This run uses the IHP SG13G2 PDK with a modified .lib file. The gates' delay, capacitance and power values were changed, so the results differ from those of the original IHP SG13G2. The other PDK files (.lef, .gds, wire RC) are unchanged.

**config.mk**
```make
export PLATFORM = ihp-sg13g2
export DESIGN_NAME = fu_instr_issuer_flat
export DESIGN_NICKNAME = d
export VERILOG_FILES = /design/src/rtl/fu_issue_pkg.sv /design/src/rtl/fu_instr_issuer_if.sv /design/src/rtl/fu_op_decoder.sv /design/src/rtl/fu_instr_issuer.sv /design/src/flat_wrapper.sv
export SDC_FILE = /design/constraint.sdc
export NUM_CORES = 1
export LEC_CHECK = 0
export CAP_MARGIN = 10
export CORE_MARGIN = 20
export CORE_UTILIZATION = 35
export DETAILED_ROUTE_END_ITERATION = 10
export DONT_BUFFER_PORTS = 1
export LIB_FILES = /design/modified/sg13g2_stdcell_typ_1p20V_25C.lib
export PLACE_DENSITY = 0.58
export SYNTH_ARGS = -nofsm -noshare
export SYNTH_HDL_FRONTEND = slang
export SYNTH_SLANG_ARGS = --single-unit
export TNS_END_PERCENT = 30
```
**constraint.sdc**
```tcl
create_clock -name clk -period 4.9 [get_ports clk]
set_clock_uncertainty 0.2 [all_clocks]
set_input_delay 0.245 -clock clk [delete_from_list [all_inputs] [get_ports clk]]
set_output_delay 0.245 -clock clk [all_outputs]
set_load 0.05 [all_outputs]
```
**src/rtl/fu_issue_pkg.sv**
```systemverilog
// Shared types and constants for the functional-unit instruction issuer.
package fu_issue_pkg;

    typedef enum logic [1:0] {
        ST_IDLE = 2'd0,
        ST_RUN  = 2'd1,
        ST_DONE = 2'd2
    } issue_state_e;

    localparam logic [2:0] OP_ADD  = 3'd0;
    localparam logic [2:0] OP_ADDN = 3'd1;
    localparam logic [2:0] OP_AND  = 3'd2;
    localparam logic [2:0] OP_OR   = 3'd3;
    localparam logic [2:0] OP_MAX  = 3'd4;
    localparam logic [2:0] OP_MIN  = 3'd5;
    localparam logic [2:0] OP_SHR  = 3'd6;
    localparam logic [2:0] OP_SHL  = 3'd7;

    localparam logic [2:0] SEL_CA = 3'b000;
    localparam logic [2:0] SEL_BC = 3'b011;
    localparam logic [2:0] SEL_AC = 3'b101;
    localparam logic [2:0] SEL_AB = 3'b110;

endpackage

```
**src/rtl/fu_instr_issuer_if.sv**
```systemverilog
// Host/issuer signal bundle. The loop input exists only when ISSUE_LOOP_EN is defined.
interface fu_instr_issuer_if #(
    parameter int unsigned DEPTH = 8,
    parameter int unsigned OP_W  = 3,
    parameter int unsigned SEL_W = 3
);
    localparam int unsigned INS_W = 1 << OP_W;
    localparam int unsigned CNT_W = $clog2(DEPTH + 1);

    logic             wr_en;
    logic [OP_W-1:0]  wr_op;
    logic [SEL_W-1:0] wr_sel;
    logic             clear;
    logic             start;
    logic             abort;
    logic             out_ready;
`ifdef ISSUE_LOOP_EN
    logic             loop;
`endif
    logic [INS_W-1:0] instruction;
    logic [SEL_W-1:0] select;
    logic             out_valid;
    logic             busy;
    logic             done;
    logic [CNT_W-1:0] count;
    logic             full;
    logic             wr_err;

    // Host side
    modport master (
`ifdef ISSUE_LOOP_EN
        output loop,
`endif
        output wr_en, wr_op, wr_sel, clear, start, abort, out_ready,
        input  instruction, select, out_valid, busy, done, count, full, wr_err
    );

    // Issuer side
    modport slave (
`ifdef ISSUE_LOOP_EN
        input  loop,
`endif
        input  wr_en, wr_op, wr_sel, clear, start, abort, out_ready,
        output instruction, select, out_valid, busy, done, count, full, wr_err
    );

endinterface

```
**src/rtl/fu_op_decoder.sv**
```systemverilog
// Binary opcode to one-hot instruction decoder (inverse of the FU priority encoder).
module fu_op_decoder #(
    parameter int unsigned OP_W = 3
) (
    input  logic [OP_W-1:0]        op,
    output logic [(1 << OP_W)-1:0] onehot
);

    always_comb begin
        onehot     = '0;
        onehot[op] = 1'b1;
    end

endmodule

```
**src/rtl/fu_instr_issuer.sv**
```systemverilog
// Program buffer + replay sequencer feeding the FU instruction/select inputs.
// Optional ISSUE_LOOP_EN adds continuous replay controlled by bus.loop.
module fu_instr_issuer
    import fu_issue_pkg::*;
#(
    parameter int unsigned DEPTH = 8,
    parameter int unsigned OP_W  = 3,
    parameter int unsigned SEL_W = 3
) (
    input  logic              clk,
    input  logic              rst_n,
    fu_instr_issuer_if.slave  bus
);

    localparam int unsigned INS_W = 1 << OP_W;
    localparam int unsigned PTR_W = $clog2(DEPTH);
    localparam int unsigned CNT_W = $clog2(DEPTH + 1);

    issue_state_e     state_q, state_d;
    logic [PTR_W-1:0] wr_ptr_q, wr_ptr_d;
    logic [PTR_W-1:0] rd_ptr_q, rd_ptr_d;
    logic [CNT_W-1:0] count_q, count_d;
    logic [CNT_W-1:0] run_len_q, run_len_d;

    logic [INS_W-1:0] instr_q, instr_d;
    logic [SEL_W-1:0] sel_q, sel_d;
    logic             valid_q, valid_d;
    logic             done_q, done_d;
    logic             wr_err_q, wr_err_d;
    logic             busy_q, full_q;

    logic [OP_W-1:0]  op_mem  [DEPTH];
    logic [SEL_W-1:0] sel_mem [DEPTH];
    logic             mem_we;

    logic             is_last;
    logic             bypass;
    logic [PTR_W-1:0] rd_idx;
    logic [OP_W-1:0]  rd_op;
    logic [SEL_W-1:0] rd_sel;
    logic [INS_W-1:0] rd_onehot;

    assign is_last = (CNT_W'(rd_ptr_q) + CNT_W'(1)) == run_len_q;

    // Entry to present next: the successor in RUN (wrapping on the last), else entry 0
    always_comb begin
        rd_idx = '0;
        if (state_q == ST_RUN && !is_last) begin
            rd_idx = rd_ptr_q + PTR_W'(1);
        end
    end

    // A write landing in an empty buffer on the start cycle is not in memory yet
    assign bypass = (state_q == ST_IDLE) && (count_q == '0);
    assign rd_op  = bypass ? bus.wr_op  : op_mem[rd_idx];
    assign rd_sel = bypass ? bus.wr_sel : sel_mem[rd_idx];

    fu_op_decoder #(.OP_W(OP_W)) u_dec (
        .op     (rd_op),
        .onehot (rd_onehot)
    );

    // Next-state and next-output logic
    always_comb begin
        state_d   = state_q;
        wr_ptr_d  = wr_ptr_q;
        rd_ptr_d  = rd_ptr_q;
        count_d   = count_q;
        run_len_d = run_len_q;
        instr_d   = instr_q;
        sel_d     = sel_q;
        valid_d   = valid_q;
        done_d    = 1'b0;
        wr_err_d  = 1'b0;
        mem_we    = 1'b0;

        unique case (state_q)
            ST_IDLE: begin
                if (bus.clear) begin
                    count_d  = '0;
                    wr_ptr_d = '0;
                end else if (bus.wr_en) begin
                    if (count_q == CNT_W'(DEPTH)) begin
                        wr_err_d = 1'b1;
                    end else begin
                        mem_we   = 1'b1;
                        count_d  = count_q + CNT_W'(1);
                        wr_ptr_d = wr_ptr_q + PTR_W'(1);
                    end
                end
                if (bus.start && count_d != '0) begin
                    state_d   = ST_RUN;
                    run_len_d = count_d;
                    rd_ptr_d  = '0;
                    valid_d   = 1'b1;
                    instr_d   = rd_onehot;
                    sel_d     = rd_sel;
                end
            end
            ST_RUN: begin
                wr_err_d = bus.wr_en;
                if (bus.abort) begin
                    state_d = ST_IDLE;
                    valid_d = 1'b0;
                    instr_d = '0;
                end else if (bus.out_ready) begin
                    if (is_last) begin
`ifdef ISSUE_LOOP_EN
                        if (bus.loop) begin
                            rd_ptr_d = '0;
                            instr_d  = rd_onehot;
                            sel_d    = rd_sel;
                        end else
`endif
                        begin
                            state_d = ST_DONE;
                            valid_d = 1'b0;
                            instr_d = '0;
                            done_d  = 1'b1;
                        end
                    end else begin
                        rd_ptr_d = rd_ptr_q + PTR_W'(1);
                        instr_d  = rd_onehot;
                        sel_d    = rd_sel;
                    end
                end
            end
            ST_DONE: begin
                state_d = ST_IDLE;
            end
            default: begin
                state_d = ST_IDLE;
            end
        endcase
    end

    always_ff @(posedge clk) begin
        if (!rst_n) begin
            state_q   <= ST_IDLE;
            wr_ptr_q  <= '0;
            rd_ptr_q  <= '0;
            count_q   <= '0;
            run_len_q <= '0;
            instr_q   <= '0;
            sel_q     <= '0;
            valid_q   <= 1'b0;
            done_q    <= 1'b0;
            wr_err_q  <= 1'b0;
            busy_q    <= 1'b0;
            full_q    <= 1'b0;
        end else begin
            state_q   <= state_d;
            wr_ptr_q  <= wr_ptr_d;
            rd_ptr_q  <= rd_ptr_d;
            count_q   <= count_d;
            run_len_q <= run_len_d;
            instr_q   <= instr_d;
            sel_q     <= sel_d;
            valid_q   <= valid_d;
            done_q    <= done_d;
            wr_err_q  <= wr_err_d;
            busy_q    <= (state_d != ST_IDLE);
            full_q    <= (count_d == CNT_W'(DEPTH));
        end
    end

    // Program storage has no reset; contents are only read below count
    always_ff @(posedge clk) begin
        if (mem_we) begin
            op_mem[wr_ptr_q]  <= bus.wr_op;
            sel_mem[wr_ptr_q] <= bus.wr_sel;
        end
    end

    assign bus.instruction = instr_q;
    assign bus.select      = sel_q;
    assign bus.out_valid   = valid_q;
    assign bus.busy        = busy_q;
    assign bus.done        = done_q;
    assign bus.count       = count_q;
    assign bus.full        = full_q;
    assign bus.wr_err      = wr_err_q;

endmodule
```
**src/flat_wrapper.sv**
```systemverilog
// flat-port wrapper written by rule: the top's interface ports become plain ports
module fu_instr_issuer_flat import fu_issue_pkg::*;
#(
    parameter int unsigned DEPTH = 8,
    parameter int unsigned OP_W  = 3,
    parameter int unsigned SEL_W = 3
)
  (clk, rst_n, bus_wr_en, bus_wr_op, bus_wr_sel, bus_clear, bus_start, bus_abort, bus_out_ready, bus_instruction, bus_select, bus_out_valid, bus_busy, bus_done, bus_count, bus_full, bus_wr_err);
  fu_instr_issuer_if #(.DEPTH(DEPTH), .OP_W(OP_W), .SEL_W(SEL_W)) bus_i ();
  input  logic clk;
  input  logic rst_n;
  input wire logic [$bits(bus_i.wr_en)-1:0] bus_wr_en;
  input wire logic [$bits(bus_i.wr_op)-1:0] bus_wr_op;
  input wire logic [$bits(bus_i.wr_sel)-1:0] bus_wr_sel;
  input wire logic [$bits(bus_i.clear)-1:0] bus_clear;
  input wire logic [$bits(bus_i.start)-1:0] bus_start;
  input wire logic [$bits(bus_i.abort)-1:0] bus_abort;
  input wire logic [$bits(bus_i.out_ready)-1:0] bus_out_ready;
  output wire logic [$bits(bus_i.instruction)-1:0] bus_instruction;
  output wire logic [$bits(bus_i.select)-1:0] bus_select;
  output wire logic [$bits(bus_i.out_valid)-1:0] bus_out_valid;
  output wire logic [$bits(bus_i.busy)-1:0] bus_busy;
  output wire logic [$bits(bus_i.done)-1:0] bus_done;
  output wire logic [$bits(bus_i.count)-1:0] bus_count;
  output wire logic [$bits(bus_i.full)-1:0] bus_full;
  output wire logic [$bits(bus_i.wr_err)-1:0] bus_wr_err;
  assign bus_i.wr_en = bus_wr_en;
  assign bus_i.wr_op = bus_wr_op;
  assign bus_i.wr_sel = bus_wr_sel;
  assign bus_i.clear = bus_clear;
  assign bus_i.start = bus_start;
  assign bus_i.abort = bus_abort;
  assign bus_i.out_ready = bus_out_ready;
  assign bus_instruction = bus_i.instruction;
  assign bus_select = bus_i.select;
  assign bus_out_valid = bus_i.out_valid;
  assign bus_busy = bus_i.busy;
  assign bus_done = bus_i.done;
  assign bus_count = bus_i.count;
  assign bus_full = bus_i.full;
  assign bus_wr_err = bus_i.wr_err;
  fu_instr_issuer #(.DEPTH(DEPTH), .OP_W(OP_W), .SEL_W(SEL_W)) u_core (.clk(clk), .rst_n(rst_n), .bus(bus_i));
endmodule
```
**ihp-sg13g2_excerpts/config.mk**
```make
# Excerpt of ihp-sg13g2/config.mk
# The design's config.mk overrides what is set with ?=.
export DONT_USE_CELLS += \
sg13g2_lgcp_1 \
sg13g2_sighold \
sg13g2_slgcp_1 \
sg13g2_dfrbp_2
export MIN_ROUTING_LAYER    ?= Metal2
export MAX_ROUTING_LAYER    ?= Metal5
```
**ihp-sg13g2_excerpts/tech.lef**
```lef
# Excerpt of ihp-sg13g2/lef/sg13g2_tech.lef
LAYER Metal1
  TYPE ROUTING ;
  DIRECTION HORIZONTAL ;
  PITCH 0.42 ;
  WIDTH 0.16 ;
END Metal1
LAYER Metal2
  TYPE ROUTING ;
  DIRECTION VERTICAL ;
  PITCH 0.48 ;
  WIDTH 0.20 ;
END Metal2
LAYER Metal3
  TYPE ROUTING ;
  DIRECTION HORIZONTAL ;
  PITCH 0.42 ;
  WIDTH 0.20 ;
END Metal3
LAYER Metal4
  TYPE ROUTING ;
  DIRECTION VERTICAL ;
  PITCH 0.48 ;
  WIDTH 0.20 ;
END Metal4
LAYER Metal5
  TYPE ROUTING ;
  DIRECTION HORIZONTAL ;
  PITCH 0.42 ;
  WIDTH 0.20 ;
END Metal5
# Excerpt of ihp-sg13g2/lef/sg13g2_stdcell.lef
SITE CoreSite
  CLASS CORE ;
  SIZE 0.48 BY 3.78 ;
END CoreSite
```
**ihp-sg13g2_excerpts/setRC.tcl**
```tcl
# Excerpt of ihp-sg13g2/setRC.tcl
# Resistance in kohm and capacitance in pF, per um of wire. Final timing uses extracted values instead.
set_layer_rc -layer Metal2 -resistance 2.53519E-03 -capacitance 1.69121E-04
set_layer_rc -layer Metal3 -resistance 1.54329E-03 -capacitance 1.82832E-04
set_layer_rc -layer Metal4 -resistance 6.31424E-04 -capacitance 1.66454E-04
set_layer_rc -layer Metal5 -resistance 6.84051E-04 -capacitance 8.57431E-05
set_wire_rc -signal -resistance 2.07259E-03 -capacitance 1.73072E-04
set_wire_rc -clock -resistance 2.48603E-03 -capacitance 1.44812E-04
```
**ihp-sg13g2_excerpts/modified/cells.lib**
```liberty
/* Modified .lib (not the original IHP SG13G2 values) */
/* Excerpt of the modified library that the flow read. Cells: for some kinds of gate, the type with
   the most total area after synthesis of the first run. It also covers part of the worst setup path
   after synthesis of the first run. Delay tables are given for some arcs of that path, cut to the
   rows and columns near its slews and loads. Where several tables fit an arc's edges, the slowest
   sets its delay; tables that set no delay on this path are left out. The other tables are samples,
   cut to their first index points. Everything else is left out. */
/* /design/modified/sg13g2_stdcell_typ_1p20V_25C.lib (modified) */
library (sg13g2_stdcell_typ_1p20V_25C) {
  delay_model : table_lookup;
  capacitive_load_unit (1,pf);
  leakage_power_unit : "1pW";
  time_unit : "1ns";
  voltage_unit : "1V";
  nom_voltage : 1.2;
  power_lut_template (POWER_7x7ds1) {
    variable_1 : input_transition_time;
    variable_2 : total_output_net_capacitance;
  }
  lu_table_template (TIMING_DELAY_7x7ds1) {
    variable_1 : input_net_transition;
    variable_2 : total_output_net_capacitance;
  }
  power_lut_template (passive_POWER_7x1ds1) {
    variable_1 : input_transition_time;
  }
  cell (sg13g2_a21oi_1) {
    area : 9.072;
    cell_leakage_power : 97.3055;
    pin (Y) {
      direction : "output";
      function : "!((A1*A2)+B1)";
    }
    pin (A1) {
      direction : "input";
      capacitance : 0.00373726;
      rise_capacitance : 0.00370254;
      fall_capacitance : 0.00377198;
    }
    pin (A2) {
      direction : "input";
      capacitance : 0.00378137;
      rise_capacitance : 0.00383882;
      fall_capacitance : 0.00372392;
    }
    pin (B1) {
      direction : "input";
      capacitance : 0.00356908;
      rise_capacitance : 0.00365651;
      fall_capacitance : 0.00348166;
    }
  }
  cell (sg13g2_a221oi_1) {
    area : 14.5152;
    pin (Y) {
      direction : "output";
      function : "!((A1*A2)+(B1*B2)+C1)";
      timing () {
        related_pin : "A1";
        timing_sense : negative_unate;
        timing_type : combinational;
        when : "(A2 * B1 * !B2 * !C1)";
        cell_rise (TIMING_DELAY_7x7ds1) {
          index_1 ("0.0186, 0.0966");
          index_2 ("0.001, 0.0234, 0.039");
          values ( \
            "0.169796, 0.488687, 0.707424", \
            "0.214868, 0.537102, 0.756384" \
          );
        }
      }
    }
    pin (A1) {
      direction : "input";
      capacitance : 0.00367852;
      rise_capacitance : 0.00364715;
      fall_capacitance : 0.00370989;
    }
    pin (A2) {
      direction : "input";
      capacitance : 0.00372306;
      rise_capacitance : 0.00378294;
      fall_capacitance : 0.0036632;
    }
    pin (B1) {
      direction : "input";
      capacitance : 0.00362642;
      rise_capacitance : 0.0036161;
      fall_capacitance : 0.00363673;
    }
    pin (B2) {
      direction : "input";
      capacitance : 0.00374553;
      rise_capacitance : 0.00382571;
      fall_capacitance : 0.00366537;
    }
    pin (C1) {
      direction : "input";
      capacitance : 0.00354132;
      rise_capacitance : 0.00363738;
      fall_capacitance : 0.00344525;
    }
  }
  cell (sg13g2_and2_1) {
    area : 9.072;
    cell_leakage_power : 81.1899;
    pin (X) {
      direction : "output";
      function : "(A*B)";
      timing () {
        related_pin : "A";
        timing_sense : positive_unate;
        timing_type : combinational;
        cell_rise (TIMING_DELAY_7x7ds1) {
          index_1 ("0.0186, 0.0966");
          index_2 ("0.001, 0.0234, 0.039");
          values ( \
            "0.104087, 0.212079, 0.280692", \
            "0.154625, 0.264145, 0.332639" \
          );
        }
      }
    }
    pin (A) {
      direction : "input";
      capacitance : 0.00305107;
      rise_capacitance : 0.00305324;
      fall_capacitance : 0.00304889;
    }
    pin (B) {
      direction : "input";
      capacitance : 0.00304334;
      rise_capacitance : 0.0031074;
      fall_capacitance : 0.00297929;
    }
  }
  cell (sg13g2_buf_1) {
    area : 7.2576;
    cell_leakage_power : 92.6663;
    pin (X) {
      direction : "output";
      function : "A";
    }
    pin (A) {
      direction : "input";
      capacitance : 0.00307821;
      rise_capacitance : 0.00311811;
      fall_capacitance : 0.00303831;
    }
  }
  cell (sg13g2_buf_4) {
    area : 14.5152;
    pin (X) {
      direction : "output";
      function : "A";
      timing () {
        related_pin : "A";
        timing_sense : positive_unate;
        timing_type : combinational;
        cell_rise (TIMING_DELAY_7x7ds1) {
          index_1 ("0.174, 0.3294");
          index_2 ("0.001, 0.0936");
          values ( \
            "0.223048, 0.347494", \
            "0.292045, 0.424916" \
          );
        }
      }
    }
    pin (A) {
      direction : "input";
      capacitance : 0.00503492;
      rise_capacitance : 0.00524851;
      fall_capacitance : 0.00482135;
    }
  }
  cell (sg13g2_dfrbpq_1) {
    area : 48.9888;
    cell_leakage_power : 556.462;
    pin (Q) {
      direction : "output";
      function : "IQ";
      timing () {
        related_pin : "CLK";
        timing_sense : non_unate;
        timing_type : rising_edge;
        cell_rise (TIMING_DELAY_7x7ds1) {
          index_1 ("0.0186, 0.0966");
          index_2 ("0.001, 0.0234, 0.039, 0.0648");
          values ( \
            "0.234468, 0.332334, 0.397308, 0.505113", \
            "0.290824, 0.389553, 0.454701, 0.561969" \
          );
        }
      }
    }
    pin (CLK) {
      direction : "input";
      capacitance : 0.00332362;
      rise_capacitance : 0.00356322;
      fall_capacitance : 0.00304408;
      internal_power () {
        rise_power (passive_POWER_7x1ds1) {
          index_1 ("0.0186, 0.0966");
          values ( \
            "0.0121515, 0.0117266" \
          );
        }
      }
    }
    pin (D) {
      direction : "input";
      capacitance : 0.00170354;
      rise_capacitance : 0.00169144;
      fall_capacitance : 0.00171566;
    }
    pin (RESET_B) {
      direction : "input";
      capacitance : 0.00610399;
      rise_capacitance : 0.00611591;
      fall_capacitance : 0.00609406;
    }
    ff (IQ,IQN) {
      clear : "RESET_B'";
      clocked_on : "CLK";
      next_state : "D";
    }
  }
  cell (sg13g2_inv_1) {
    area : 5.4432;
    cell_leakage_power : 42.8422;
    pin (Y) {
      direction : "output";
      function : "!(A)";
      timing () {
        related_pin : "A";
        timing_sense : negative_unate;
        timing_type : combinational;
        cell_rise (TIMING_DELAY_7x7ds1) {
          index_1 ("0.0186, 0.0966, 0.174");
          index_2 ("0.001, 0.0234, 0.039");
          values ( \
            "0.0230325, 0.0950845, 0.143513", \
            "0.0446134, 0.142664, 0.193023", \
            "0.0553944, 0.180354, 0.236585" \
          );
        }
      }
    }
    pin (A) {
      direction : "input";
      capacitance : 0.00395708;
      rise_capacitance : 0.0040285;
      fall_capacitance : 0.00388568;
    }
  }
  cell (sg13g2_mux2_1) {
    area : 18.144;
    cell_leakage_power : 174.901;
    pin (X) {
      direction : "output";
      function : "(!S*A0)+(S*A1)";
      timing () {
        related_pin : "S";
        timing_sense : positive_unate;
        timing_type : combinational;
        when : "(!A0 * A1)";
        cell_fall (TIMING_DELAY_7x7ds1) {
          index_1 ("0.0186, 0.0966, 0.174, 0.3294, 0.6408");
          index_2 ("0.001, 0.0234");
          values ( \
            "0.190487, 0.306421", \
            "0.244147, 0.360483", \
            "0.282811, 0.401514", \
            "0.342181, 0.466835", \
            "0.426436, 0.562582" \
          );
        }
      }
      timing () {
        related_pin : "S";
        timing_sense : negative_unate;
        timing_type : combinational;
        when : "(A0 * !A1)";
        cell_fall (TIMING_DELAY_7x7ds1) {
          index_1 ("0.0186, 0.0966, 0.174, 0.3294, 0.6408");
          index_2 ("0.001, 0.0234, 0.039");
          values ( \
            "0.243948, 0.360244, 0.423827", \
            "0.302706, 0.418875, 0.482673", \
            "0.340148, 0.456109, 0.52017", \
            "0.393856, 0.509983, 0.573867", \
            "0.472414, 0.588583, 0.652634" \
          );
        }
      }
      internal_power () {
        related_pin : "S";
        rise_power (POWER_7x7ds1) {
          index_1 ("0.0186, 0.0966");
          index_2 ("0.001, 0.0234, 0.039");
          values ( \
            "0.0109829, 0.0114434, 0.0114767", \
            "0.0108724, 0.0113095, 0.0113802" \
          );
        }
      }
    }
    pin (A0) {
      direction : "input";
      capacitance : 0.00300299;
      rise_capacitance : 0.00304885;
      fall_capacitance : 0.00295713;
    }
    pin (A1) {
      direction : "input";
      capacitance : 0.00311538;
      rise_capacitance : 0.00316105;
      fall_capacitance : 0.00306971;
    }
    pin (S) {
      direction : "input";
      capacitance : 0.00545433;
      rise_capacitance : 0.00550432;
      fall_capacitance : 0.00540435;
    }
  }
  cell (sg13g2_nand2_1) {
    area : 7.2576;
    cell_leakage_power : 52.8096;
    pin (Y) {
      direction : "output";
      function : "!(A*B)";
    }
    pin (A) {
      direction : "input";
      capacitance : 0.00320338;
      rise_capacitance : 0.00324968;
      fall_capacitance : 0.00315708;
    }
    pin (B) {
      direction : "input";
      capacitance : 0.00330571;
      rise_capacitance : 0.00343659;
      fall_capacitance : 0.00317482;
    }
  }
  cell (sg13g2_nand2b_2) {
    area : 14.5152;
    pin (Y) {
      direction : "output";
      function : "!(!A_N*B)";
      timing () {
        related_pin : "A_N";
        timing_sense : positive_unate;
        timing_type : combinational;
        cell_fall (TIMING_DELAY_7x7ds1) {
          index_1 ("0.0186, 0.0966");
          index_2 ("0.001, 0.0468");
          values ( \
            "0.103583, 0.231527", \
            "0.150536, 0.278756" \
          );
        }
      }
    }
    pin (A_N) {
      direction : "input";
      capacitance : 0.00244164;
      rise_capacitance : 0.00247762;
      fall_capacitance : 0.00240568;
    }
    pin (B) {
      direction : "input";
      capacitance : 0.00623338;
      rise_capacitance : 0.0063363;
      fall_capacitance : 0.00613046;
    }
  }
  cell (sg13g2_nor2_1) {
    area : 7.2576;
    cell_leakage_power : 54.7295;
    pin (Y) {
      direction : "output";
      function : "!(A+B)";
      timing () {
        related_pin : "A";
        timing_sense : negative_unate;
        timing_type : combinational;
        cell_rise (TIMING_DELAY_7x7ds1) {
          index_1 ("0.0186, 0.0966, 0.174");
          index_2 ("0.001, 0.0234");
          values ( \
            "0.0675361, 0.278396", \
            "0.105633, 0.328504", \
            "0.126333, 0.372226" \
          );
        }
      }
    }
    pin (A) {
      direction : "input";
      capacitance : 0.00346638;
      rise_capacitance : 0.00343389;
      fall_capacitance : 0.00349887;
    }
    pin (B) {
      direction : "input";
      capacitance : 0.00332773;
      rise_capacitance : 0.00341176;
      fall_capacitance : 0.00324369;
    }
  }
  cell (sg13g2_o21ai_1) {
    area : 9.072;
    cell_leakage_power : 151.968;
    pin (Y) {
      direction : "output";
      function : "!((A1+A2)*B1)";
      timing () {
        related_pin : "A2";
        timing_sense : negative_unate;
        timing_type : combinational;
        cell_rise (TIMING_DELAY_7x7ds1) {
          index_1 ("0.0186, 0.0966");
          index_2 ("0.001, 0.0234");
          values ( \
            "0.068426, 0.253146", \
            "0.10284, 0.294831" \
          );
        }
      }
      internal_power () {
        related_pin : "B1";
        rise_power (POWER_7x7ds1) {
          index_1 ("0.0186, 0.0966, 0.174");
          index_2 ("0.001, 0.0234, 0.039");
          values ( \
            "0.00231303, 0.00301445, 0.00300404", \
            "0.00210356, 0.00269209, 0.00274531", \
            "0.00230607, 0.00249452, 0.00268075" \
          );
        }
      }
    }
    pin (A1) {
      direction : "input";
      capacitance : 0.0030344;
      rise_capacitance : 0.00311776;
      fall_capacitance : 0.00295103;
    }
    pin (A2) {
      direction : "input";
      capacitance : 0.00300654;
      rise_capacitance : 0.00317479;
      fall_capacitance : 0.00283829;
    }
    pin (B1) {
      direction : "input";
      capacitance : 0.00288867;
      rise_capacitance : 0.00296966;
      fall_capacitance : 0.00280768;
    }
  }
  cell (sg13g2_or2_1) {
    area : 9.072;
    cell_leakage_power : 83.8734;
    pin (X) {
      direction : "output";
      function : "(A+B)";
      timing () {
        related_pin : "A";
        timing_sense : positive_unate;
        timing_type : combinational;
        cell_rise (TIMING_DELAY_7x7ds1) {
          index_1 ("0.0186, 0.0966");
          index_2 ("0.001, 0.0234");
          values ( \
            "0.100333, 0.217767", \
            "0.166484, 0.28485" \
          );
        }
      }
    }
    pin (A) {
      direction : "input";
      capacitance : 0.00298719;
      rise_capacitance : 0.00297575;
      fall_capacitance : 0.00299861;
    }
    pin (B) {
      direction : "input";
      capacitance : 0.00277952;
      rise_capacitance : 0.00284224;
      fall_capacitance : 0.00271678;
    }
  }
  cell (sg13g2_tiehi) {
    area : 7.2576;
    cell_leakage_power : 55.7435;
    pin (L_HI) {
      direction : "output";
      function : "1";
    }
  }
  cell (sg13g2_xor2_1) {
    area : 14.5152;
    cell_leakage_power : 182.969;
    pin (X) {
      direction : "output";
      function : "(A^B)";
      timing () {
        related_pin : "A";
        timing_sense : non_unate;
        timing_type : combinational;
        cell_rise (TIMING_DELAY_7x7ds1) {
          index_1 ("0.0186, 0.0966, 0.174");
          index_2 ("0.001, 0.0234, 0.039");
          values ( \
            "0.0593135, 0.192574, 0.283843", \
            "0.088213, 0.226005, 0.317571", \
            "0.105899, 0.254146, 0.346479" \
          );
        }
      }
    }
    pin (A) {
      direction : "input";
      capacitance : 0.00557291;
      rise_capacitance : 0.00563924;
      fall_capacitance : 0.00550657;
    }
    pin (B) {
      direction : "input";
      capacitance : 0.00498154;
      rise_capacitance : 0.00506027;
      fall_capacitance : 0.00490282;
    }
  }
}
```
(results with the modified .lib)
# [Yosys cells after proc, flatten, opt, wreduce, memory -nomap -nowiden]
# Memories as Yosys holds them, arrays and structs flattened.
# Index checks and enable logic that the tools add are counted.
[word_totals] mem_count=2 register_bits=32 word_cells=100 inputBits=13 ramBits=48
[memory_table] memory="u_core.op_mem" words=8 width=3 rd=1 rd_clocked_by_memory_dff=0 write_ports=1 line="fu_instr_issuer.sv:32" text="logic [OP_W-1:0] op_mem [DEPTH];"
[memory_table] memory="u_core.sel_mem" words=8 width=3 rd=1 rd_clocked_by_memory_dff=0 write_ports=1 line="fu_instr_issuer.sv:33" text="logic [SEL_W-1:0] sel_mem [DEPTH];"
[classes] add_sub_neg=4 bitwise_logic=3 eq_ne=11 muxes=49 reduce_logical=17 magnitude_cmp=2
[op_table] op="$mux 3" n=14
[op_table] op="$mux 8" n=4
[op_table] op="$mux 4" n=5
[op_table] op="$pmux 8 s2" n=1
[op_table] op="$mux 1" n=15
[op_table] op="$pmux 3 s2" n=2
[op_table] op="$ne 2x2->1 const B" n=5
[op_table] op="$eq 4x4->1 const B" n=2
[op_table] op="$mux 2" n=4
[op_table] op="$add 3x1->3 const B" n=2
[op_table] op="$reduce_and 3->1" n=2
[op_table] op="$reduce_bool 2->1" n=3
[op_table] op="$reduce_and 5->1" n=1
[op_table] op="$add 3x1->4 const B" n=1
[op_table] op="$add 4x1->4 const B" n=1
[op_table] op="$eq 4x4->1" n=1
[op_table] op="$logic_and 1x1->1" n=4
[op_table] op="$logic_not 4->1" n=1
[op_table] op="$lt 3x4->1 const B" n=1
[op_table] op="$pmux 1 s2" n=2
[op_table] op="$pmux 2 s2" n=1
[op_table] op="$reduce_and 4->1" n=1
[op_table] op="$reduce_bool 4->1" n=1
[op_table] op="$reduce_or 4->1" n=1
[op_table] op="9 further kinds" n=11

# [Longest topological paths before layout]
# Gate-level depths: netlist of the first run.
# An unclocked memory read counts as a cell.
[logic_depth] word_depth=15 ltp_mapped=13

# [Hierarchy]
# A second synthesis of the first run with hierarchy kept.
[unflattened] cells_unflattened=458 area_unflattened_um2=7768.8
[modules_own_cells] mod="fu_instr_issuer" cells_per_inst=447 area_each_um2=7661.8 n_inst=1
[modules_own_cells] mod="fu_op_decoder" cells_per_inst=11 area_each_um2=107.0 n_inst=1

# [Worst setup path before layout of the first run]
# Ideal clock, no wire load.
[synth_path] path_kind="register to register" startpoint="register u_core.rd_ptr_q[1]" endpoint="register u_core.instr_q[1], in the netlist u_core.bus.instruction[1]" path_slack_ps=1959 path_stages_with_launch=12 n_path_buf=3 synth_period_minus_slack_ps=2941 arrival_time_ps=2538 cell_sequence="dfrbpq_1 > mux2_1 > a221oi_1 > buf_4 > o21ai_1 > buf_8 > mux2_1 > a221oi_1 > o21ai_1 > buf_4 > nand2b_2 > o21ai_1"
[synth_between] elab_chain_cells=15
[synth_rtl] item="start, declared" line="fu_instr_issuer.sv:21" text="logic [PTR_W-1:0] rd_ptr_q, rd_ptr_d;"
[synth_rtl] item="start signal, assigned" line="fu_instr_issuer.sv:154" text="rd_ptr_q <= rd_ptr_d;"
[synth_rtl] item="$add 3x1->4" line="fu_instr_issuer.sv:43" text="assign is_last = (CNT_W'(rd_ptr_q) + CNT_W'(1)) == run_len_q;"
[synth_rtl] item="$eq 4x4->1" line="fu_instr_issuer.sv:43"
[synth_rtl] item="$logic_not 1->1" line="fu_instr_issuer.sv:48" text="if (state_q == ST_RUN && !is_last) begin"
[synth_rtl] item="$logic_and 1x1->1" line="fu_instr_issuer.sv:48"
[synth_rtl] item="$mux 3" line="fu_instr_issuer.sv:48"
[synth_rtl] item="$mem_v2 8x3"
[synth_rtl] item="$mux 3" line="fu_instr_issuer.sv:55" text="assign rd_op = bypass ? bus.wr_op : op_mem[rd_idx];"
[synth_rtl] item="$lt 3x4->1 (not written as such) / $ge 3x1->1 (equally long branches)" line="fu_op_decoder.sv:11" text="onehot[op] = 1'b1;"
[synth_rtl] item="$logic_and 1x1->1 (not written as such)" line="fu_op_decoder.sv:11"
[synth_rtl] item="$mux 1 (not written as such)" line="fu_op_decoder.sv:11"
[synth_rtl] item="$demux 1 s3" line="fu_op_decoder.sv:11"
[synth_rtl] item="$mux 8" line="fu_instr_issuer.sv:107" text="if (is_last) begin"
[synth_rtl] item="$mux 8" line="fu_instr_issuer.sv:106" text="end else if (bus.out_ready) begin"
[synth_rtl] item="$mux 8" line="fu_instr_issuer.sv:102" text="if (bus.abort) begin"
[synth_rtl] item="$pmux 8 s2 *" line="fu_instr_issuer.sv:77" text="unique case (state_q)"
[synth_rtl] item="end signal, assigned" line="fu_instr_issuer.sv:157" text="instr_q <= instr_d;"
[synth_rtl] item="end, declared" line="fu_instr_issuer.sv:25" text="logic [INS_W-1:0] instr_q, instr_d;"
# Every way passes the cells marked *; elsewhere a longest branch is shown, timed or not. The select of a mux whose other input is x is not followed.
# A chain may end at the register's enable or synchronous reset.

# [Final worst setup path of the first run]
[layout_path] startpoint="register u_core.rd_ptr_q[0]" endpoint="register u_core.sel_q[1], in the netlist u_core.bus.select[1]"
[layout_between] elab_chain_cells=11
[layout_rtl] item="$add 3x1->4" line="fu_instr_issuer.sv:43"
[layout_rtl] item="$eq 4x4->1" line="fu_instr_issuer.sv:43"
[layout_rtl] item="$logic_not 1->1" line="fu_instr_issuer.sv:48"
[layout_rtl] item="$logic_and 1x1->1" line="fu_instr_issuer.sv:48"
[layout_rtl] item="$mux 3" line="fu_instr_issuer.sv:48"
[layout_rtl] item="$mem_v2 8x3"
[layout_rtl] item="$mux 3" line="fu_instr_issuer.sv:56" text="assign rd_sel = bypass ? bus.wr_sel : sel_mem[rd_idx];"
[layout_rtl] item="$mux 3" line="fu_instr_issuer.sv:107"
[layout_rtl] item="$mux 3" line="fu_instr_issuer.sv:106"
[layout_rtl] item="$mux 3" line="fu_instr_issuer.sv:102"
[layout_rtl] item="$pmux 3 s2" line="fu_instr_issuer.sv:77"
[layout_rtl] item="end signal, assigned" line="fu_instr_issuer.sv:158" text="sel_q <= sel_d;"
[layout_rtl] item="end, declared" line="fu_instr_issuer.sv:26" text="logic [SEL_W-1:0] sel_q, sel_d;"
# Parallel ways exist; a longest one is shown, timed or not. The select of a mux whose other input is x is not followed.

# [Use of the excerpt's cells after synthesis of the first run]
[synth_cell_usage] cell_type="dfrbpq_1" n=80 total_area_um2=3919.1
[synth_cell_usage] cell_type="mux2_1" n=53 total_area_um2=961.6
[synth_cell_usage] cell_type="o21ai_1" n=45 total_area_um2=408.2
[synth_cell_usage] cell_type="nand2_1" n=49 total_area_um2=355.6
[synth_cell_usage] cell_type="nor2_1" n=32 total_area_um2=232.2
[synth_cell_usage] cell_type="a21oi_1" n=24 total_area_um2=217.7
[synth_cell_usage] cell_type="buf_1" n=14 total_area_um2=101.6
[synth_cell_usage] cell_type="inv_1" n=16 total_area_um2=87.1
[synth_cell_usage] cell_type="or2_1" n=9 total_area_um2=81.6
[synth_cell_usage] cell_type="and2_1" n=8 total_area_um2=72.6
[synth_cell_usage] cell_type="buf_4" n=5 total_area_um2=72.6
[synth_cell_usage] cell_type="xor2_1" n=5 total_area_um2=72.6
[synth_cell_usage] cell_type="a221oi_1" n=3 total_area_um2=43.5
[synth_cell_usage] cell_type="nand2b_2" n=1 total_area_um2=14.5
[synth_cell_usage] cell_type="tiehi" n=1 total_area_um2=7.3
[synth_cell_usage] cell_type="other types (23)" n=75 total_area_um2=1005.1
[synth_cell_usage] cell_type="total" n=420 total_area_um2=7653.1

# [Worst setup path after synthesis of the first run, arc by arc]
# Ideal clock, no wire load.
[synth_path_start] path_kind="register to register" launch_clock_arrival_ns=0.0000
[synth_path_arcs] cell_type="dfrbpq_1" arc="CLK->Q" edges="rise->rise" in_slew_ns=0.0000 fanout=6 load_cap_pF=0.0282 cell_delay_ns=0.3387
[synth_path_arcs] cell_type="mux2_1" arc="S->X" edges="rise->fall" in_slew_ns=0.1835 fanout=2 load_cap_pF=0.0069 cell_delay_ns=0.3738
[synth_path_arcs] cell_type="a221oi_1" arc="A1->Y" edges="fall->rise" in_slew_ns=0.0855 fanout=1 load_cap_pF=0.0052 cell_delay_ns=0.2695
[synth_path_arcs] cell_type="buf_4" arc="A->X" edges="rise->rise" in_slew_ns=0.2176 fanout=9 load_cap_pF=0.0289 cell_delay_ns=0.2806
[synth_path_arcs] cell_type="o21ai_1" arc="A2->Y" edges="rise->fall" in_slew_ns=0.0843 fanout=1 load_cap_pF=0.0114 cell_delay_ns=0.1259
[synth_path_arcs] cell_type="buf_8" arc="A->X" edges="fall->fall" in_slew_ns=0.1334 fanout=6 load_cap_pF=0.0498 cell_delay_ns=0.2037
[synth_path_arcs] cell_type="mux2_1" arc="S->X" edges="fall->fall" in_slew_ns=0.0594 fanout=1 load_cap_pF=0.0037 cell_delay_ns=0.2326
[synth_path_arcs] cell_type="a221oi_1" arc="A1->Y" edges="fall->rise" in_slew_ns=0.0664 fanout=1 load_cap_pF=0.0030 cell_delay_ns=0.2257
[synth_path_arcs] cell_type="o21ai_1" arc="B1->Y" edges="rise->fall" in_slew_ns=0.1718 fanout=1 load_cap_pF=0.0048 cell_delay_ns=0.0996
[synth_path_arcs] cell_type="buf_4" arc="A->X" edges="fall->fall" in_slew_ns=0.0776 fanout=6 load_cap_pF=0.0168 cell_delay_ns=0.1598
[synth_path_arcs] cell_type="nand2b_2" arc="A_N->Y" edges="fall->fall" in_slew_ns=0.0467 fanout=2 load_cap_pF=0.0057 cell_delay_ns=0.1336
[synth_path_arcs] cell_type="o21ai_1" arc="A2->Y" edges="fall->rise" in_slew_ns=0.0651 fanout=1 load_cap_pF=0.0017 cell_delay_ns=0.0948
[synth_capture] arrival_time_ns=2.5382 required_ns=4.4973 path_slack_ns=1.9591

(results with the modified .lib)
==> results.md, run 1 <==
- Synth warn: 1
- Main area contributors after synthesis: dfrbpq_1 (51%), mux2_1 (13%), o21ai_1 (5.3%)
- Antenna fix cells: 0
- Final period util: 0.773
- Place WS: 1.23 ns
- Area grow syn2layout: 17.6%
- Synth cell types: 38
- Finished Core Util: 0.425
- Crit. End Element: register
- Setup CP Type: reg -> reg
- VDD IR max: 3.36 mV
- CTS Buf Count: 17
- Drt initial violations: 141
- Crit path max fanout: 8
- Layout cell share with drive strength beyond 1: 0.0614
- Final HPWL DP: 10100 um
- Sequential fraction of the synthesis area: 0.512
- Worst EP arrival: 3.95 ns
- Via Count: 3027
- Global route overflow: 0
- Metal4 routed WL: 229 um
- H-tree Lvls: 4
- CTS tree: done
- Initial antenna violation count: 0
- Post-CTS Setup Inserts: 0
- Site Rows: 38
- CTS Buffer Depth: 2
- Vias in the first global route: 3091
- Worst setup SP type: register
- Routed Antenna Nets: 0
- Global Route Usage Sum: 0.0536
- Drt pass-1 iters: 4
- Die X: 188 um
- Starting Density: 0.362
- CP Data Required Time: 5.06 ns
- Failing checks: max-fanout violations
- Io pins: 33
- Sequential power share: 0.543
- Core area: 21200 um^2
- # fillers: 1290
- Syn_area_per_cell: 18.2 um^2
- Biggest area consumer among synthesized cells: dfrbpq_1
- Final Worst Setup Slack: 1.11 ns
- Port buffer count: 0
- GPL Wtd Cong: 0.491
- Synthesized area: 7650 um^2
- Post-cts sizing count: 0
- Routed Metal2 length: 7550 um
- P per Cell Area: 212 nW/um^2
- Worst slew pin tran: 0.731 ns
- Comb pwr share: 0.061
- Internal power: 1.58 mW
- Fmax: 264 MHz
- DRC Markers: 0
- CTS Hold Bufs: 13
- Worst skew pair latency: 0.57 ns
- Clk pwr share: 0.396
- RSZ-0062 raised after global routing: no
- Post-route insts no fill: 521
- Final setup violating endpoints: 0
- Total net switching power: 0.325 mW
- Die Y: 188 um
- First-pass GRT wire length: 21200 um
- Drt total wl: 13800 um
- Fin nets: 536
- Placed Instances: 486
- Clk sink count: 80
- Hold slack: 0.0727 ns
- Max Slew Vio Count: 0
- Worst-path clk slew: 0.06 ns
- P_leak: 770 nW
- Net Sw Frac: 0.170
- Max-fanout violation count: 1
- Number of cells produced by synthesis: 420
- Ys flop type: dfrbpq_1
- DR WL Metal3: 6060 um
- Min cycle time layout: 3.79 ns
- Post-synth top area share: 0.512
- Max Cap Viol: 0
- Slew HR: 0.709
- Status: finished, violations left
- Setup_tns: 0 ns
- Root Driver: buf_8
- Vias per cell: 5.81
- Final hold violation count: 0
- Largest net degree at the start of global routing: 17
- Min-delay worst type: in -> reg
- Synth Register Bits: 80
- Drt wl/cell: 26.6 um
- Die area: 35300 um^2
- Tap cells: 0
## power groups by stage
| stage | sequential (mW) | combinational, mW | clock, mW |
|---|---|---|---|
| after floorplan | 1.05 | 0.0945 | 0 |
| after global placement | 1.06 | 0.102 | 0 |
| after detailed placement | 1.06 | 0.103 | 0 |
| after CTS | 1.04 | 0.114 | 0.771 |
| after global routing | 1.04 | 0.127 | 0.796 |
| final | 1.04 | 0.116 | 0.757 |
## metal layers
metal   track usage  vias up  part of all wire
Metal5            0        -                 0
Metal4            0        0             0.017
Metal3       0.0878       45              0.44
Metal2        0.132     1351              0.55
Metal1            -     1631                 -
## through the flow
step,instance area (um^2),total power [mW]
finish,9000,1.91
global route,9000,1.96
CTS,8960,1.92
detailed placement,8000,1.16
global placement,8000,1.16
floorplan,8230,1.15
## layout make-up
type | count | area, um^2 | area share
Multi-Input combinational cell | 295 | 3300 | 0.367
Sequential cell | 80 | 3920 | 0.436
Clock buffer | 17 | 749 | 0.0833
Timing Repair Buffer | 33 | 357 | 0.0397
Tie cell | 80 | 581 | 0.0645
Inverter | 16 | 87.1 | 0.00968
## cell usage in the layout, fill, tap and decap left out, drive strengths merged, types with 9 or more instances in the layout
cell,count
or2,9
nor3,13
inv,16
dfrbpq,80
mux2,56
tiehi,80
a21oi,25
dlygate4sd3,13
nor2,34
buf,37
nand2,50
o21ai,45
## state kept, by name (all words and copies together), names as in the netlist, 2 cells and up
name,flops
u_core.sel_mem,24
u_core.bus.instruction,8
u_core.rd_ptr_q,3
u_core.state_q,2
u_core.op_mem,24
u_core.wr_ptr_q,3
u_core.bus.count,4
u_core.run_len_q,4
u_core.bus.select,3
## cell usage after synthesis (6+ instances only)
library cell	n
dfrbpq_1	80
mux2_1	53
nand2_1	49
o21ai_1	45
nor2_1	32
a21oi_1	24
inv_1	16
buf_1	14
or2_1	9
and2_1	8
nand2b_1	7
nor3_1	7
nor2b_1	6
nor3_2	6
## worst max-delay path, stage by stage, from the launching register on
cell	delay [ns]
dfrbpq_1	0.29
buf_1	0.30
nand2_2	0.19
nor4_2	0.28
a221oi_1	0.20
buf_1	0.30
o21ai_1	0.28
buf_1	0.37
buf_1	0.32
mux2_1	0.36
nor2_1	0.11
nor4_1	0.10
o21ai_1	0.15
a21oi_1	0.12
## cells by family after synthesis
family                 synth area share
AO/OA/AOI/OAI                    0.0958
XOR/XNOR                         0.0171
buffers and inverters            0.0552
flip-flops                        0.512
multiplexers                      0.143
other                          0.000948
AND/OR/NAND/NOR                   0.175
## final timing paths
check                                   from                                endpoint  slack (ns)  depth (start not counted)
max reg2reg  u_core.rd_ptr_q[0]$_SDFFE_PN0P_       u_core.bus.select[1]$_SDFFE_PN0P_        1.11                         13
min reg2reg   u_core.sel_mem[0][1]$_DFFE_PP_          u_core.sel_mem[0][1]$_DFFE_PP_        0.24                          2
min                                    rst_n  u_core.bus.instruction[1]$_SDFFE_PN0P_        0.07                          6
max          u_core.rd_ptr_q[0]$_SDFFE_PN0P_       u_core.bus.select[1]$_SDFFE_PN0P_        1.11                         13
(Power assumes the default switching activity.)
==> run 2, diff against run 1 <==
clock period = 3.88 ns   (was 4.9 ns; I/O delays follow)
(results with the modified .lib)
==> results.md, run 2 (synthesized netlist as in run 1, its figures left out) <==
- Global Route Usage Sum: 0.0549 (+0.00129)
- Final HPWL DP: 10300 um (+2.4%)
- Layout cell share with drive strength beyond 1: 0.0626 (+0.00120)
- Fmax: 283 MHz (+7.2%)
- Area grow syn2layout: 18.3%
- VDD IR max: 3.23 mV (-3.8%)
- Setup_tns: 0 ns (unchanged)
- P per Cell Area: 267 nW/um^2 (+26%)
- Min-Delay Startpoint: bus_out_ready
- Crit path from: u_core.rd_ptr_q[1]$_SDFFE_PN0P_
- Drt wl/cell: 26.9 um (+1.3%)
- Crit. End Element: register
- CTS tree: done
- Starting Density: 0.362 (unchanged)
- Clk pwr share: 0.397 (about the same)
- # fillers: 1274 (-1.2%)
- Root Driver: buf_8
- Worst slew pin tran: 0.746 ns (+0.0154 ns)
- Final period util: 0.911 (+0.138)
- Comb pwr share: 0.061 (about the same)
- Drt initial violations: 127 (-9.9%)
- Crit path max fanout: 8 (unchanged)
- Worst-path cell chain: mux2_1 > a221oi_1 > buf_1 > o21ai_1 > buf_2 > buf_1 > nand2_1 > nor2_1 > nor4_1 > o21ai_1 > a21oi_1
- Worst-path clk slew: 0.06 ns (about the same)
- CTS Buf Count: 17 (unchanged)
- Delay-heaviest family, CP: buffers and inverters
- Reg-to-reg startpoint: u_core.rd_ptr_q[1]$_SDFFE_PN0P_
- Max-fanout violation count: 1 (unchanged)
- Setup CP Type: reg -> reg
- Tap cells: 0 (unchanged)
- Initial antenna violation count: 0 (unchanged)
- Worst Path Buf+Inv: 3 (-1)
- Min cycle time layout: 3.53 ns (-0.253 ns)
- Routed Antenna Nets: 0 (unchanged)
- Die area: 35300 um^2 (unchanged)
- Max Slew Vio Count: 0 (unchanged)
- Vias per cell: 5.81 (about the same)
- Via Count: 3064 (+1.2%)
- CTS Buffer Depth: 2 (unchanged)
- P_leak: 770 nW (about the same)
- Fin nets: 542 (+1.1%)
- Status: finished, violations left
- RSZ-0062 raised after global routing: no
- Site Rows: 38 (unchanged)
- Worst skew pair latency: 0.58 ns (about the same)
- Net Sw Frac: 0.172 (+0.00188)
- Sequential power share: 0.542 (about the same)
- Design area: 9050 um^2 (+0.60%)
- Clk sink count: 80 (unchanged)
- Die X: 188 um (unchanged)
- Final setup violating endpoints: 0 (unchanged)
- GPL Wtd Cong: 0.489 (-0.39%)
- CP max stage delay: 0.41 ns (+0.04 ns)
- Worst EP arrival: 3.68 ns (-0.27 ns)
- Core area: 21200 um^2 (unchanged)
- Final hold violation count: 0 (unchanged)
- Io pins: 33 (unchanged)
- DRC Markers: 0 (unchanged)
- Finished Core Util: 0.428 (+0.00257)
- Global route overflow: 0 (unchanged)
- Total chip power: 2.42 mW (+27%)
- Slew HR: 0.702 (-0.00615)
- Die Y: 188 um (unchanged)
- CP Data Required Time: 4.02 ns (-1.04 ns)
- Total net switching power: 0.417 mW (+28%)
- Max Cap Viol: 0 (unchanged)
- Vias in the first global route: 3146 (+1.8%)
- Drt total wl: 14200 um (+2.5%)
- Failing checks: max-fanout violations
- Post-CTS Setup Inserts: 0 (unchanged)
- Largest net degree at the start of global routing: 17 (unchanged)
- Drt pass-1 iters: 4 (unchanged)
- Reg2reg setup slack: 0.35 ns (-0.77 ns)
- Min-delay worst type: in -> reg
- Internal power: 2.00 mW (+26%)
- Port buffer count: 0 (unchanged)
- Antenna fix cells: 0 (unchanged)
- First-pass GRT wire length: 21800 um (+3.0%)
- Crit-path slowest cell: dfrbpq_1
- H-tree Lvls: 4 (unchanged)
- Most frequent cells in the layout: dfrbpq_1 (80), tiehi (80), mux2_1 (53)
- Area after DPL: 8030 um^2 (+0.36%)
- Worst setup SP type: register
## run 2: cell types whose count changed in the layout (fill, tap and decap cells not counted), sizes merged
cell	delta
buf	+5
dlygate4sd3	+1
## run 2: final timing paths
| kind | endpoint | cells after the start |
|---|---|---|
| max reg2reg | u_core.bus.select[1]$_SDFFE_PN0P_ | 11 |
| min | u_core.bus.instruction[2]$_SDFFE_PN0P_ | 5 |
| min reg2reg | u_core.sel_mem[0][1]$_DFFE_PP_ | 2 |
| max | u_core.bus.select[1]$_SDFFE_PN0P_ | 11 |
## run 2: final cells by class
type,instances,area [um^2],area share
inverters,16,87.1,0.00962
clock buffers,17,749,0.0828
multi-input cells,295,3300,0.365
repair buffers,39,412,0.0455
flip-flops and latches,80,3920,0.433
tie cells,80,581,0.0641
## run 2: repair_timing
action | CTS | global route
endpoints found under the hold margin | 79 | 0
resized for setup | 0 | 1
hold buffers | 14 | 0
endpoints found under the setup margin | 0 | 2
## run 2: per-layer routing
metal   part of all wire  track usage  wire length, um
Metal2              0.55        0.139             7740
Metal3              0.45       0.0869             6340
Metal4            0.0070            0               99
Metal5                 0            0                0
## run 2: worst register-to-register path, stage by stage (launching register included)
cell and delay, ns:
dfrbpq_1 0.41, mux2_1 0.41, a221oi_1 0.35, buf_1 0.39, o21ai_1 0.29, buf_2 0.31, buf_1 0.23, nand2_1 0.10
nor2_1 0.09, nor4_1 0.25, o21ai_1 0.15, a21oi_1 0.13
## run 2: power groups by stage
stage | sequential [mW] | combinational, mW | clock [mW]
2_1_floorplan | 1.33 | 0.119 | 0
3_3_place_gp | 1.33 | 0.128 | 0
3_5_place_dp | 1.33 | 0.130 | 0
4_1_cts | 1.31 | 0.146 | 0.977
5_1_grt | 1.31 | 0.162 | 1.01
6_report | 1.31 | 0.148 | 0.962
## run 2: per-stage QoR
step / hold slack (ns) / instances / worst slack (ns)
2_1_floorplan: 0.188 / 499 / 0.939
3_3_place_gp: 0.144 / 490 / 0.426
3_5_place_dp: 0.147 / 490 / 0.358
4_1_cts: 0.0192 / 521 / 0.314
5_1_grt: 0.0557 / 527 / 0.0868
6_report: 0.0270 / 527 / 0.346
==> run 3, diff against run 2 <==
--- a/constraint.sdc
+++ b/constraint.sdc
@@ -3,3 +3,3 @@
 set_input_delay 0.194 -clock clk [delete_from_list [all_inputs] [get_ports clk]]
 set_output_delay 0.194 -clock clk [all_outputs]
-set_load 0.05 [all_outputs]
+set_load 0.01 [all_outputs]
(results with the modified .lib)
==> results.md, run 3 (synthesized netlist as in run 1, its figures left out) <==
- Io pins: 33 (unchanged)
- Global route overflow: 0 (unchanged)
- # fillers: 1296 (+1.7%)
- GRT busiest layer: Metal2
- Post-cts sizing count: 0 (unchanged)
- Hold Path Depth: 5 (unchanged)
- FF-to-FF path depth: 11 (unchanged)
- R2r endpoint: u_core.bus.select[1]$_SDFFE_PN0P_
- Vias per cell: 5.91 (+1.7%)
- Root Driver: buf_8
- Place WS: 0.355 ns (-0.00299 ns)
- CTS Buffer Depth: 2 (unchanged)
- Initial antenna violation count: 0 (unchanged)
- CP Data Required Time: 4.02 ns (about the same)
- Crit path from: u_core.rd_ptr_q[1]$_SDFFE_PN0P_
- Final Worst Setup Slack: 0.269 ns (-0.0766 ns)
- Metal3 usage: 0.0884 (+0.00145)
- Crit path max fanout: 8 (unchanged)
- RSZ-0062 raised after global routing: no
- Final setup violating endpoints: 0 (unchanged)
- Worst-path clk slew: 0.06 ns (about the same)
- Port buffer count: 0 (unchanged)
- Global Route Usage Sum: 0.0549 (about the same)
- Min-delay worst type: in -> reg
- CTS Hold Bufs: 15 (+1)
- Layout cell share with drive strength beyond 1: 0.0611 (-0.00155)
- Fmax: 277 MHz (-2.1%)
- Storage element area: 3920 um^2 (unchanged)
- Worst EP arrival: 3.75 ns (+0.07 ns)
- Worst skew pair latency: 0.58 ns (about the same)
- Drt pass-1 iters: 4 (unchanged)
- Status: finished, violations left
- Hold slack: 0.0107 ns (-0.0163 ns)
- H-tree Lvls: 4 (unchanged)
- Worst slew pin tran: 0.711 ns (-0.0352 ns)
- Min cycle time layout: 3.61 ns (+0.0766 ns)
- Fin nets: 539 (-0.55%)
- Largest net degree at the start of global routing: 17 (unchanged)
- Max Cap Viol: 0 (unchanged)
- Endpoint of the worst hold path: u_core.bus.instruction[4]$_SDFFE_PN0P_
- Max-fanout violation count: 1 (unchanged)
- CTS Buf Count: 17 (unchanged)
- Crit. End Element: register
- Drt total wl: 14100 um (-0.87%)
- Slew HR: 0.716 (+0.0141)
- Die area: 35300 um^2 (unchanged)
- P per Cell Area: 267 nW/um^2 (-0.12%)
- Clk sink count: 80 (unchanged)
- Via Count: 3097 (+1.1%)
- GPL Wtd Cong: 0.490 (about the same)
- Post-CTS Setup Inserts: 0 (unchanged)
- Final period util: 0.931 (+0.0197)
- Worst setup SP type: register
- Most frequent cells in the layout: dfrbpq_1 (80), tiehi (80), mux2_1 (53)
- Max Slew Vio Count: 0 (unchanged)
- Final HPWL DP: 10200 um (-0.75%)
- First-pass GRT wire length: 21900 um (+0.36%)
- Total chip power: 2.41 mW (-0.28%)
- VDD IR max: 6.28 mV (+94%)
- Metal2 Use GR: 0.137 (-0.00201)
- Core area: 21200 um^2 (unchanged)
- Area grow syn2layout: 18.1%
- Drt initial violations: 141 (+11%)
- Starting Density: 0.362 (unchanged)
- Antenna fix cells: 0 (unchanged)
- Failing checks: max-fanout violations
- P_leak: 765 nW (-0.65%)
- Tap cells: 0 (unchanged)
- Area of the multi-input gates: 3300 um^2 (unchanged)
- Reg-to-reg startpoint: u_core.rd_ptr_q[1]$_SDFFE_PN0P_
- Grt Metal4 use: 0 (unchanged)
- Placed Instances: 487 (-0.61%)
- Die X: 188 um (unchanged)
- Vias in the first global route: 3241 (+3.0%)
- Site Rows: 38 (unchanged)
- Reg2reg setup slack: 0.27 ns (-0.08 ns)
- Min-Delay Startpoint: bus_out_ready
- Post-route insts no fill: 524 (-0.57%)
- Setup CP Type: reg -> reg
- Final hold violation count: 0 (unchanged)
- DRC Markers: 0 (unchanged)
- Die Y: 188 um (unchanged)
- Drt wl/cell: 26.8 um (-0.30%)
- CTS tree: done
- Setup_tns: 0 ns (unchanged)
- Routed Antenna Nets: 0 (unchanged)
==> run 3: layout make-up <==
type | instances | share of cell area
Inverter | 16 | 0.00964
Tie cell | 80 | 0.0642
Multi-Input combinational cell | 295 | 0.366
Clock buffer | 17 | 0.0829
Timing Repair Buffer | 36 | 0.0440
Sequential cell | 80 | 0.434
==> run 3: layer usage <==
metal	routed length (um)	vias to the layer above
Metal5	0	-
Metal4	245	0
Metal3	6250	45
Metal2	7570	1418
Metal1	-	1634
==> run 3: worst max path at each step <==
stage                                             end  cells after the start
2_1_floorplan  u_core.bus.instruction[1]$_SDFFE_PN0P_                     11
3_3_place_gp        u_core.bus.select[1]$_SDFFE_PN0P_                     11
3_5_place_dp        u_core.bus.select[1]$_SDFFE_PN0P_                     11
4_1_cts             u_core.bus.select[1]$_SDFFE_PN0P_                     11
5_1_grt        u_core.bus.instruction[3]$_SDFFE_PN0P_                     11
6_report            u_core.bus.select[1]$_SDFFE_PN0P_                     11
==> run 3: through the flow <==
| step | utilization | instance area (um^2) |
|---|---|---|
| after global placement | 0.378 | 8010 |
| after CTS | 0.425 | 9000 |
| final | 0.427 | 9040 |
| after detailed placement | 0.378 | 8010 |
| after floorplan | - | 8230 |
| after global routing | 0.427 | 9040 |
==> run 3: critical path, stage by stage (launching register included) <==
cell and delay, ns:
dfrbpq_1 0.41, mux2_1 0.41, a221oi_1 0.38, buf_1 0.38
o21ai_1 0.28, buf_1 0.33, buf_1 0.27, nand2_1 0.10
nor2_1 0.09, nor4_1 0.25, o21ai_1 0.14, a21oi_1 0.13
==> run 3: power by group <==
group	switching [mW]	internal [mW]
Sequential	0.0197	1.28
Combinational	0.0718	0.0754
Clock	0.319	0.643
Total	0.410	2.00
